--- src/rtl/dynamic_ca_rule_extractor.sv ---
// rtl/dynamic_ca_rule_extractor.sv - learns an elementary CA rule from a stream of generations
// Optional next-generation prediction outputs are built when CA_EXTRACT_PREDICT_EN is defined.
module dynamic_ca_rule_extractor #(
    parameter int Width = 16
) (
    input  logic                     clk,
    input  logic                     rst,
    input  logic                     ce,
    input  logic                     clear,
    input  logic                     in_valid,
    input  logic [Width-1:0]         in_state,
    output logic                     in_ready,
    output logic [7:0]               rule,
    output logic [7:0]               known,
    output logic                     done,
    output logic                     conflict,
    output logic [$clog2(Width)-1:0] conflict_cell,
    output logic [15:0]              pairs
`ifdef CA_EXTRACT_PREDICT_EN
    ,
    output logic [Width-1:0]         predict,
    output logic                     predict_valid
`endif
);
    localparam int IW = $clog2(Width);

    typedef enum logic [1:0] {EMPTY, READY, SCAN, HALT} state_t;

    state_t          state;
    logic [Width-1:0] prev;
    logic [Width-1:0] cur;
    logic [IW-1:0]    idx;

    // Right neighbour wraps around; cell 0 borrows itself as its left neighbour.
    function automatic logic [2:0] nbhd(input logic [Width-1:0] g, input int i);
        int right;
        int left;
        right = (i == Width - 1) ? 0 : i + 1;
        left  = (i == 0) ? 0 : i - 1;
        return {g[right], g[i], g[left]};
    endfunction

    logic [2:0] n;
    logic       b;
    logic       mismatch;
    logic       last_cell;

    always_comb begin
        n         = nbhd(prev, int'(idx));
        b         = cur[idx];
        mismatch  = known[n] && (rule[n] != b);
        last_cell = (idx == IW'(Width - 1));
    end

    assign in_ready = ce && !rst && ((state == EMPTY) || (state == READY));
    assign done     = &known;

`ifdef CA_EXTRACT_PREDICT_EN
    for (genvar gi = 0; gi < Width; gi++) begin : g_pred
        assign predict[gi] = rule[nbhd(prev, gi)];
    end
    assign predict_valid = done && (state == READY);
`endif

    always_ff @(posedge clk or posedge rst) begin
        if (rst) begin
            state         <= EMPTY;
            rule          <= '0;
            known         <= '0;
            conflict      <= 1'b0;
            conflict_cell <= '0;
            pairs         <= '0;
            prev          <= '0;
            cur           <= '0;
            idx           <= '0;
        end else if (ce) begin
            if (clear) begin
                state         <= EMPTY;
                rule          <= '0;
                known         <= '0;
                conflict      <= 1'b0;
                conflict_cell <= '0;
                pairs         <= '0;
                idx           <= '0;
            end else begin
                case (state)
                    EMPTY: begin
                        if (in_valid) begin
                            prev  <= in_state;
                            state <= READY;
                        end
                    end
                    READY: begin
                        if (in_valid) begin
                            cur   <= in_state;
                            idx   <= '0;
                            state <= SCAN;
                        end
                    end
                    SCAN: begin
                        if (mismatch) begin
                            conflict      <= 1'b1;
                            conflict_cell <= idx;
                            state         <= HALT;
                        end else begin
                            rule[n]  <= b;
                            known[n] <= 1'b1;
                            if (last_cell) begin
                                prev  <= cur;
                                state <= READY;
                                if (pairs != 16'hFFFF) pairs <= pairs + 16'd1;
                            end else begin
                                idx <= idx + IW'(1);
                            end
                        end
                    end
                    default: state <= HALT;
                endcase
            end
        end
    end
endmodule
--- config.mk ---
export PLATFORM = asap7
export DESIGN_NAME = dynamic_ca_rule_extractor
export DESIGN_NICKNAME = d
export VERILOG_FILES = /design/src/rtl/dynamic_ca_rule_extractor.sv
export SDC_FILE = /design/constraint.sdc
export NUM_CORES = 1
export LEC_CHECK = 0
export CORE_UTILIZATION = 65
export CORNER = BC
export DETAILED_ROUTE_END_ITERATION = 10
export DONT_BUFFER_PORTS = 1
export GPL_ROUTABILITY_DRIVEN = 0
export PLACE_DENSITY = 0.82
export SLEW_MARGIN = 20
export SYNTH_ARGS = -nofsm -noshare
export SYNTH_HDL_FRONTEND = slang
export SYNTH_SLANG_ARGS = --single-unit
export TNS_END_PERCENT = 1
--- constraint.sdc ---
# times in ps, capacitances in fF
create_clock -name clk -period 545 [get_ports clk]
set_input_delay 81.75 -clock clk [delete_from_list [all_inputs] [get_ports clk]]
set_output_delay 81.75 -clock clk [all_outputs]
set_load 0.5 [all_outputs]
==> results list, run 1 <==
- Remaining routing DRC violations: 0
* Number of global-route vias before repair: 5186
- In this run, synthesis produced a sequential element count of 75.
* Aggregate global routing overflow: 0
- Buffers inserted during clock tree synthesis total 9.
- Post-layout power: 1.15 mW
- Cell row count: 40
- Initial core utilization: 0.661
- CTS hold repair buffers: 0
- Startpoint kind of the worst setup timing path: flip-flop
* Minimum period implied by the final worst setup slack: 442 ps
- After synthesis, the cell types taking the most area are DFFASRHQNx1_ASAP7_75t_R 36%, AO21x1_ASAP7_75t_R 6.4%, NAND2x1_ASAP7_75t_R 6.3%.
* Maximum number of pins on one net before global-route repair: 42
- The repair_antennas step left the layout with diodes totalling 0.
- Max cap viols: 0
- Main combinational cell family by area after synthesis: simple AND/OR/NAND/NOR gates
* Iteration count of the initial detailed-routing pass: 4
* Overall track demand over capacity in global routing: 0.115
- Share of synthesized registers carrying an async set or reset: 1.00
* Port buffer count: 0
- Each instance of the synthesized netlist takes up on average 0.131 um^2.
- The number of gates resized after CTS was 0.
* Critical-path maximum fanout: 38
* Count of boundary I/O pins: 60
- Clock skew after layout: 4.55 ps
- Share of the synthesized netlist area taken by xor and xnor gates: 0.00618
- The first global-routing pass estimated 2510 um of wire.
- Most instantiated flip-flop cell in the synthesis netlist: DFFASRHQNx1_ASAP7_75t_R
- Number of distinct standard cells referenced by the synthesized netlist: 45
- Post-Syn Instances: 595
* Share of layout cells above drive strength 1: 0.223
- Type of the most critical hold path: in2reg
- Fill cell instance count of the final layout: 603
- DR WL M4: 154 um
- Data on the critical path is required at its endpoint by 579 ps.
- Die ar.: 168 um^2
* Commonest cells in the netlist: 75 x DFFASRHQNx1_ASAP7_75t_R, 70 x INVx1_ASAP7_75t_R, 57 x AO21x1_ASAP7_75t_R
- IR drop worst, VDD: 6.51 mV
- Standard cell core area: 118 um^2
- Die span in x: 12.9 um
- Die height: 12.9 um
* Clock sink count: 75
- Across all register-to-register paths, the minimum setup slack is 103 ps.
- Area growth from synthesis to layout: 6.04%
- Of the available clock period, the critical path in the final layout requires 0.811.
- RSZ-0062 raised after global routing: no
* Maximum frequency from static timing analysis: 2260 MHz
- Endpoint class of the critical path: flip-flop
* Share of the yosys chip area belonging to registers: 0.365
- Total count of hold-check failures in the final report: 0
- Along the worst hold path, the cell count comes to 1.
- The max-slew violation total from the final report came to 0.
- Relative slew margins: 0.328
* Static power due to leakage: 40.7 nW
- The complex-gate fraction of the synthesized area was 0.269.
* Setup tns final: 0 ps
- Power per Cell Area: 13900 nW/um^2
- Clk slew on worst S/H paths: 21 ps
- Buffers added to address setup during post-CTS repair amount to 0.
- In this run the cell area of the synthesized design comes to 77.9 um^2.
- Critical Path AT: 476 ps
* M2 wire length: 518 um
* Number of levels in the clock H-tree: 3
* Wire length on M3: 844 um
- TritonCTS built the clock tree.
- After detailed routing, the number of vias per cell comes to 7.80.
* Worst reg2reg path depth: 11
* Remaining antenna violation count after routing: 0
- The cell sitting at the root of the clock tree is a BUFx4_ASAP7_75t_R.
* Detailed-placement wirelength estimate: 1170 um
* Area fraction in and, or, nand and nor cells after synthesis: 0.280
* Count of nets after finishing: 670
- DR WL/cell: 2.14 um
- Synth Warn #: 1
- The routed layout has 5722 vias.
- The most common cell in the synthesized netlist is DFFASRHQNx1_ASAP7_75t_R.
* Number of DRC violations after detailed-routing iteration 0: 127
- For the worst-skew pair, the clock arrives at the later sink with an insertion delay of 49 ps.
- The critical path in this run is classified as reg2reg.
- Summed over all layers, the routed wires come to 1570 um.
* Number of buffers on the longest clock path: 2
- Of all cell types, the one taking the most synthesized area is DFFASRHQNx1_ASAP7_75t_R.
* Share of Yosys cell area claimed by the top area cell type: 0.365
* Adder-cell share of the synthesized area: 0
- Setup violators final: 0
* Run status: completed
* Worst Max-Slew Pin Slew: 215 ps
-- power by group --
part	switching, mW	internal (mW)	total, mW
Clock	0.0832	0.0559	0.139
Sequential	0.100	0.298	0.398
Combinational	0.316	0.294	0.609
-- path summary, 6_finish.rpt --
path | startpoint | endpoint
worst max-delay path | idx[1]$_DFFE_PP0P_ | prev[1]$_DFFE_PP0P_
worst min-delay path | clear | pairs[7]$_DFFE_PP0P_
worst max register to register | idx[1]$_DFFE_PP0P_ | prev[1]$_DFFE_PP0P_
worst min register to register | conflict_cell[0]$_DFFE_PP0P_ | conflict_cell[0]$_DFFE_PP0P_
max in group asynchronous | rst | cur[3]$_DFFE_PP0P_
min in group asynchronous | rst | pairs[1]$_DFFE_PP0P_
-- sequential cells by signal (all words and copies together), names as in the netlist --
| signal | count |
|---|---|
| cur | 16 |
| pairs | 16 |
| prev | 16 |
| known | 8 |
| rule | 8 |
| conflict_cell | 4 |
| idx | 4 |
| state | 2 |
| conflict | 1 |
-- cells by family (layout without fill, tap and decap cells) --
family | Yosys count | after routing
other | 1 | 75
AO/OA/AOI/OAI | 176 | 176
AND/OR/NAND/NOR | 234 | 234
XOR/XNOR | 3 | 3
flip-flops | 75 | 75
buffers and inverters | 106 | 91
-- metal layers --
metal	track usage	part of all wire	vias to the layer above
M2	0.241	0.33	3175
M4	0.0347	0.098	62
M3	0.257	0.54	368
M6	0	0	0
M7	0	0	-
M1	-	-	2117
M5	0.0272	0.033	0
-- through the flow --
stage	util	area (um^2)	cells	hold slack, ps	worst slack [ps]
after detailed placement	0.685	80.7	718	39.0	124
after floorplan	-	81.2	669	37.1	185
after global placement	0.685	80.7	718	38.4	129
after global routing	0.701	82.6	734	23.1	94.2
final	0.701	82.6	734	26.2	103
after CTS	0.701	82.6	734	25.1	118
-- area by class of cell --
type                       count  area, um^2  area share
tie                           75        3.28      0.0397
timing repair buffer           4       0.350     0.00424
clock buffer                  10        1.09      0.0132
multi-input combinational    413        43.2       0.523
clock inverter                 6       0.787     0.00953
inverter                      71        3.13      0.0379
tap                           80        2.33      0.0282
sequential                    75        28.4       0.344
-- worst max-delay path, cell delays in order (launching register included) --
cell                     delay, ps
DFFASRHQNx1_ASAP7_75t_R         41
BUFx3_ASAP7_75t_R               39
INVx2_ASAP7_75t_R               41
AO21x1_ASAP7_75t_R              27
OA221x2_ASAP7_75t_R             27
OR3x2_ASAP7_75t_R               29
NAND2x1_ASAP7_75t_R             27
OR4x1_ASAP7_75t_R               18
AND4x2_ASAP7_75t_R              30
XOR2x2_ASAP7_75t_R              36
AO31x2_ASAP7_75t_R              50
OA21x2_ASAP7_75t_R              32
-- placed cells by master (no fill, tap or decap), types with 2 or more instances in the layout --
cell type / instances
INVx3_ASAP7_75t_R: 2
OR3x2_ASAP7_75t_R: 2
OAI22x1_ASAP7_75t_R: 5
DFFASRHQNx1_ASAP7_75t_R: 75
OA21x2_ASAP7_75t_R: 40
NOR2x1_ASAP7_75t_R: 37
NAND2x1_ASAP7_75t_R: 56
AND3x1_ASAP7_75t_R: 27
OR4x1_ASAP7_75t_R: 13
AND4x1_ASAP7_75t_R: 5
AO31x2_ASAP7_75t_R: 3
AND5x1_ASAP7_75t_R: 10
AO221x1_ASAP7_75t_R: 7
BUFx4_ASAP7_75t_R: 9
AO221x2_ASAP7_75t_R: 9
NAND3x1_ASAP7_75t_R: 3
OA211x2_ASAP7_75t_R: 12
BUFx3_ASAP7_75t_R: 4
AOI211x1_ASAP7_75t_R: 10
OA22x2_ASAP7_75t_R: 2
TIEHIx1_ASAP7_75t_R: 75
OR2x2_ASAP7_75t_R: 11
INVx5_ASAP7_75t_R: 2
AND2x2_ASAP7_75t_R: 29
OR3x1_ASAP7_75t_R: 32
OR5x1_ASAP7_75t_R: 4
INVx1_ASAP7_75t_R: 69
INVx2_ASAP7_75t_R: 2
AOI21x1_ASAP7_75t_R: 15
AO211x2_ASAP7_75t_R: 5
OAI21x1_ASAP7_75t_R: 5
XNOR2x2_ASAP7_75t_R: 2
AO21x1_ASAP7_75t_R: 57
Power figures use the tool's default switching activity.
==> run 2: changes to the inputs <==
Settings changed: CORE_UTILIZATION 65 to 58, PLACE_DENSITY 0.82 to 0.77.
Clock period 545 ps to 370 ps, I/O delays scaled along.
==> run 2 against run 1 <==
Effect of this change:
- non-clock buffer count is 38 higher
- maximum frequency is 20% higher
- sequential power is 45% higher
- clock skew is 0.51 ps lower
- count of clock-buffer cells in the layout is 2 higher
==> results list, run 2 (synthesis results as in run 1) <==
- The via density per instance is 7.65 (-1.9%).
- The headroom to the max-slew limit is 0.566 (+0.238).
* Remaining antenna violation count after routing: 0 (unchanged)
* Overall track demand over capacity in global routing: 0.112 (-0.00308)
* Highest metal layer with signal wires: M5
- Crit-path most repeated cell: BUFx3_ASAP7_75t_R
- WHS: 6.88 ps (-19.3 ps)
* Library cell used as clock root buffer: BUFx4_ASAP7_75t_R
- Run status: completed
- CP required: 414 ps (-165 ps)
- The placeable core area came to 131 um^2 (+11%).
- Worst Max-Slew Pin Slew: 139 ps (-76.1 ps)
- Die height: 13.6 um (+5.0%)
- CP top delay family: compound AO/OA/AOI/OAI gates
- Beginning of the worst register-to-register path: idx[3]$_DFFE_PP0P_
- The number of ports placed on the die boundary came to 60 (unchanged).
* Slowest cell on the critical path: DFFASRHQNx1_ASAP7_75t_R
- Pre-CTS setup slack: -8.24 ps (-132 ps)
* Type of the most critical hold path: in2reg
* Buffers and inverters on the worst path: 4 (+2)
- Share of the clock period used by the worst path: 0.996 (+0.185)
* Number of levels in the clock H-tree: 3 (unchanged)
* # placed instances: 752 (+4.7%)
- Critical Path AT: 412 ps (-64 ps)
- Die span in x: 13.6 um (+5.0%)
- The largest net degree at the start of global routing was 52 (+24%).
- Slew Limit Fails: 0 (unchanged)
* Maximum frequency from static timing analysis: 2710 MHz (+20%)
- The setup TNS was 0 ps (unchanged).
* Registers with the most flip-flops: cur: 16 flops, pairs: 16 flops, prev: 16 flops
* Delay contributed by the slowest stage of the critical path: 44 ps (-6 ps)
* Min setup slack post-route: 1.47 ps (-102 ps)
* Initial core utilization: 0.595 (-0.0668)
- Port buffer count: 0 (unchanged)
* Number of buffers on the longest clock path: 2 (unchanged)
- Aggregate global routing overflow: 0 (unchanged)
* Clock tree from TritonCTS: built
* Destination of the worst register-to-register timing path: idx[1]$_DFFE_PP0P_
- Vias post-DR: 5944 (+3.9%)
- The mean routed wirelength per cell is 2.16 um (+0.91%).
* M2 wire length: 563 um (+8.7%)
* Final Instance Count excl. Fillers: 777 (+5.9%)
- Antenna diodes: 0 (unchanged)
- The M3 wirelength from detailed routing is 881 um (+4.4%).
* Sum of routed wire length over all layers: 1680 um (+6.8%)
* Setup violators final: 0 (unchanged)
- Post-layout power: 1.82 mW (+58%)
* Iteration count of the initial detailed-routing pass: 4 (unchanged)
- Critical-path maximum fanout: 13 (-66%)
- Destination of the critical timing path: idx[1]$_DFFE_PP0P_
* WS Path Type: reg2reg
* Worst reg2reg path depth: 14 (+3)
- The maximum clock skew at final layout came to 4.04 ps (-0.511 ps).
* Total count of hold-check failures in the final report: 0 (unchanged)
- Walking the worst path, the cells encountered are BUFx6f -> INVx1 -> AO31x2 -> AO221x1 -> AND5x1 -> OA21x2 -> OR5x1 -> AND4x2 -> XOR2x2 -> BUFx3 -> AOI211x1 -> BUFx3 -> NAND2x2 -> OAI22x1.
- Placed cell area: 83.8 um^2 (+3.8%)
- Clock sink count: 75 (unchanged)
* Total non-filler cell area in the finished layout: 87.0 um^2 (+5.3%)
* Static power due to leakage: 46.7 nW (+15%)
- Setup repair after global routing could not meet its margin everywhere.
- Remaining routing DRC violations: 0 (unchanged)
- The net total in the final layout is 709 (+5.8%).
- Detailed-placement wirelength estimate: 1250 um (+6.4%)
- The wire length of the first global-routing pass was 2660 um (+5.7%).
- Minimum period implied by the final worst setup slack: 369 ps (-73.3 ps)
- The starting DRC count in detailed routing is 127 (unchanged).
* Die ar.: 185 um^2 (+10%)
- The peak supply drop was 6.18 mV (-5.1%).
- Startpoint kind of the worst setup timing path: flip-flop
- The M4 routed wirelength was 168 um (+9.1%).
- The TritonCTS buffer count was 9 (unchanged).
- The insertion delay to the later sink of the worst-skew pair came to 49 ps (about the same).
- Number of global-route vias before repair: 5439 (+4.9%)
* Critical path depth in cells: 14 (+3)
- The fraction of layout instances using a drive strength above 1 came to 0.271 (+0.0480).
* Power per Cell Area: 20900 nW/um^2 (+50%)
- Cell row count: 42 (+5.0%)
* Max cap viols: 0 (unchanged)
- The top cell types in the final layout, fill and taps aside, are 75 x DFFASRHQNx1_ASAP7_75t_R, 75 x TIEHIx1_ASAP7_75t_R, 69 x INVx1_ASAP7_75t_R.
- Crit. Startpoint: idx[3]$_DFFE_PP0P_
- The reg-to-reg setup timing slack is 1 ps (-102 ps).
* Endpoint class of the critical path: flip-flop
* Utilization after layout: 0.664 (-0.0373)
* Area growth from synthesis to layout: 11.7%
- The number of fillers in the final layout is 700 (+16%).
- Clk slew on worst S/H paths: 20 ps (about the same)
-- run 2: area by class of cell --
| type | instances | area (um^2) | area share |
|---|---|---|---|
| sequential | 75 | 28.4 | 0.327 |
| timing repair buffer | 42 | 4.20 | 0.0482 |
| inverter | 71 | 3.16 | 0.0364 |
| multi-input combinational | 414 | 43.7 | 0.502 |
| clock inverter | 4 | 0.365 | 0.00419 |
| tap | 84 | 2.45 | 0.0281 |
| clock buffer | 12 | 1.46 | 0.0168 |
| tie | 75 | 3.28 | 0.0377 |
-- run 2: repair_timing --
item / in CTS / in global routing
resized for setup: 3 / 6
setup buffers: 1 / 5
cloned: 1 / 1
pin swaps: 1 / 15
setup endpoints to repair: 13 / 40
hold endpoints to repair: 1 / 0
hold buffers: 1 / 0
-- run 2: worst min-delay path by stage --
stage	from	to	slack, ps	cells past startpoint
after detailed placement	conflict$_DFFE_PP0P_	conflict$_DFFE_PP0P_	39	1
after CTS	in_state[1]	cur[1]$_DFFE_PP0P_	6	1
after floorplan	conflict$_DFFE_PP0P_	conflict$_DFFE_PP0P_	37	1
final	in_state[10]	cur[10]$_DFFE_PP0P_	7	1
after global placement	conflict$_DFFE_PP0P_	conflict$_DFFE_PP0P_	38	1
after global routing	in_state[3]	cur[3]$_DFFE_PP0P_	4	1
-- run 2: layer usage --
| layer | GRT usage | up-vias |
|---|---|---|
| M1 | - | 2199 |
| M2 | 0.243 | 3268 |
| M3 | 0.239 | 421 |
| M4 | 0.0286 | 56 |
| M5 | 0.0358 | 0 |
| M6 | 0 | 0 |
| M7 | 0 | - |
-- run 2: report_power, final --
group	leakage [nW]	internal (mW)	switching, mW
logic	36.7	0.509	0.507
clock network	1.46	0.105	0.117
registers	8.60	0.439	0.140
==> run 3: changes to the inputs <==
Settings changed: BUFFER_PORTS_ARGS set to -buffer_cell BUFx2_ASAP7_75t_R, CORE_UTILIZATION 58 to 54, DONT_BUFFER_PORTS 1 to unset, PLACE_DENSITY 0.77 to 0.76.
==> run 3 against run 2 <==
Effect of this change:
- sequential power grew 0.7%
- maximum frequency fell by 0.39%
- clock skew down 0.68 ps
- combinational power grew 7%
- sequential share of layout area down 2.0 points
- critical path depth unchanged
- routed wire length increased by 3.7%
- via count grew 5.7%
- core utilization decreased by 0.96 points
- largest power group unchanged
==> results list, run 3 (synthesis results as in run 1) <==
* Number of global-route vias before repair: 5628 (+3.5%)
* First-pass GRT wire length: 2690 um (+1.3%)
- The number of core rows was 44 (+4.8%).
- The placeable core area is 142 um^2 (+8.2%).
- Antenna diodes: 0 (unchanged)
* Remaining antenna violation count after routing: 0 (unchanged)
* Maximum frequency from static timing analysis: 2700 MHz (-0.39%)
- The data arrival time at the worst-slack endpoint was 405 ps (-7 ps).
- Vias post-DR: 6282 (+5.7%)
- Combinational cell fraction of total power: 0.581 (+0.022)
* Die ar.: 196 um^2 (+6.3%)
- IR drop worst, VDD: 4.31 mV (-30%)
- Area growth from synthesis to layout: 19.1%
* CP required: 405 ps (-8 ps)
* Static power due to leakage: 51.6 nW (+10%)
- The cell area power density came to 20200 nW/um^2 (-3.1%).
* Setup tns final: 0 ps (unchanged)
- The starting DRC count in detailed routing was 141 (+11%).
* Slew Limit Fails: 0 (unchanged)
- Number of buffers on the longest clock path: 2 (unchanged)
- The run finished with clean final reports.
* Sw Pwr: 0.785 mW (+2.8%)
- The number of standard cells in the final layout excluding fillers is 849 (+9.3%).
- The total number of H-tree levels is 3 (unchanged).
- The final-report hold violation count is 0 (unchanged).
- The post-detailed-placement half-perimeter wirelength came to 1270 um (+1.5%).
- Overall track demand over capacity in global routing: 0.106 (-0.00575)
- Count of boundary I/O pins: 60 (unchanged)
- Iteration count of the initial detailed-routing pass: 4 (unchanged)
- Reg power frac: 0.311 (-0.008)
* CTS hold repair buffers: 0 (-1)
* Share of the clock period used by the worst path: 1.00 (+0.00386)
- The clock network fraction of total power came to 0.108 (-0.014).
- The headroom to the max-slew limit was 0.617 (+0.0511).
- The final wirelength was 1740 um (+3.7%).
- Setup repair after global routing could not meet its margin everywhere.
* Clock skew after layout: 3.37 ps (-0.676 ps)
- Port buffer count: 59 (+59)
- The maximum net fanout on the critical path is 13 (unchanged).
* Max cap viols: 0 (unchanged)
- Registers with the most flip-flops: cur: 16 flops, pairs: 16 flops, prev: 16 flops
- Clock insertion delay at the later pin of the skew report: 49 ps (about the same)
- The starting density of the core came to 0.550 (-0.0450).
- The number of sinks driven by the clock tree is 75 (unchanged).
- The mean routed wirelength per cell is 2.05 um (-5.1%).
- The hold slack came to 19.9 ps (+13.0 ps).
* Setup violators final: 0 (unchanged)
- The fraction of layout instances using a drive strength above 1 came to 0.343 (+0.0717).
- The number of fillers in the final layout was 738 (+5.4%).
* Switching Fraction: 0.418 (-0.00190)
* Startpoint kind of the worst setup timing path: flip-flop
* Count of nets after finishing: 778 (+9.7%)
* Aggregate global routing overflow: 0 (unchanged)
- Minimum period implied by the final worst setup slack: 370 ps (+1.43 ps)
* WS Path Type: reg2reg
* Most used cells in the layout excluding fill and tap cells: 75 x DFFASRHQNx1_ASAP7_75t_R, 75 x TIEHIx1_ASAP7_75t_R, 68 x INVx1_ASAP7_75t_R
- # placed instances: 818 (+8.8%)
* Post-DR vias/cell: 7.40 (-3.3%)
- CTS buffer count: 9 (unchanged)
* Die span in x: 14.0 um (+3.1%)
* Internal power of the cells: 1.09 mW (+3.6%)
- The tree is rooted in a BUFx4_ASAP7_75t_R.
* Worst Max-Slew Pin Slew: 123 ps (-16.4 ps)
* Maximum number of pins on one net before global-route repair: 46 (-12%)
- The reg-to-reg setup timing slack came to 0.05 ps (about the same).
- Clk slew on worst S/H paths: 19 ps (about the same)
- Remaining routing DRC violations: 0 (unchanged)
- Die height: 14.0 um (+3.1%)
- TritonCTS built the clock tree.
- Endpoint class of the critical path: flip-flop
- The path class of the tightest hold or removal check is in2reg.
## run 3: what timing repair did
| item | 4_1_cts | 5_1_grt |
|---|---|---|
| gates resized for setup | 2 | 11 |
| setup endpoints to repair | 10 | 43 |
| pin swaps | 1 | 11 |
| cloned | 1 | 3 |
| setup buffers | 0 | 12 |
## run 3: worst max-delay path, cell delays in order (launching register included)
cell	delay, ps
DFFASRHQNx1_ASAP7_75t_R	47
BUFx6f_ASAP7_75t_R	22
BUFx6f_ASAP7_75t_R	17
AND2x2_ASAP7_75t_R	17
AO211x2_ASAP7_75t_R	18
OA211x2_ASAP7_75t_R	25
AO22x2_ASAP7_75t_R	22
OA21x2_ASAP7_75t_R	25
BUFx3_ASAP7_75t_R	18
OR4x1_ASAP7_75t_R	35
AND2x2_ASAP7_75t_R	20
AOI21x1_ASAP7_75t_R	15
BUFx6f_ASAP7_75t_R	19
AO31x2_ASAP7_75t_R	26
AO221x2_ASAP7_75t_R	27
## run 3: power by group through the flow
stage | clock network (mW) | registers (mW) | logic [mW]
CTS | 0.203 | 0.582 | 1.03
floorplan | 0 | 0.560 | 0.850
detailed placement | 0 | 0.589 | 1.02
global route | 0.212 | 0.591 | 1.13
finish | 0.202 | 0.583 | 1.09
global placement | 0 | 0.586 | 1.01
## run 3: per-layer routing
metal | share of wire | global-route usage | routed length [um] | up-vias
M1 | - | - | - | 2339
M2 | 0.34 | 0.237 | 599 | 3439
M3 | 0.53 | 0.227 | 926 | 446
M4 | 0.094 | 0.0203 | 164 | 58
M5 | 0.028 | 0.0308 | 48 | 0
M6 | 0 | 0 | 0 | 0
M7 | 0 | 0 | 0 | -
## run 3: area by class of cell
type | count | area (um^2) | share of cell area
Timing Repair Buffer | 109 | 9.30 | 0.100
Tap cell | 88 | 2.57 | 0.0277
Clock buffer | 12 | 1.34 | 0.0145
Sequential cell | 75 | 28.4 | 0.306
Clock inverter | 3 | 0.277 | 0.00299
Tie cell | 75 | 3.28 | 0.0354
Multi-Input combinational cell | 416 | 44.4 | 0.479
Inverter | 71 | 3.16 | 0.0341
## run 3: path summary, 6_finish.rpt
check	startpoint	endpoint	cells past startpoint
worst max register to register	idx[1]$_DFFE_PP0P_	pairs[15]$_DFFE_PP0P_	14
max in group asynchronous	rst	known[0]$_DFFE_PP0P_	3
worst max-delay path	idx[1]$_DFFE_PP0P_	pairs[15]$_DFFE_PP0P_	14
worst min-delay path	in_state[0]	cur[0]$_DFFE_PP0P_	2
min in group asynchronous	rst	cur[8]$_DFFE_PP0P_	2
worst min register to register	conflict$_DFFE_PP0P_	conflict$_DFFE_PP0P_	1
## run 3: stage by stage
step / power (mW) / worst slack, ps / utilization / instance area (um^2)
after floorplan: 1.41 / 10.3 / - / 81.2
after global placement: 1.59 / 3.53 / 0.625 / 88.6
after detailed placement: 1.61 / -0.838 / 0.625 / 88.6
after CTS: 1.82 / 3.16 / 0.638 / 90.5
after global routing: 1.94 / -3.71 / 0.654 / 92.8
final: 1.88 / 0.0474 / 0.654 / 92.8
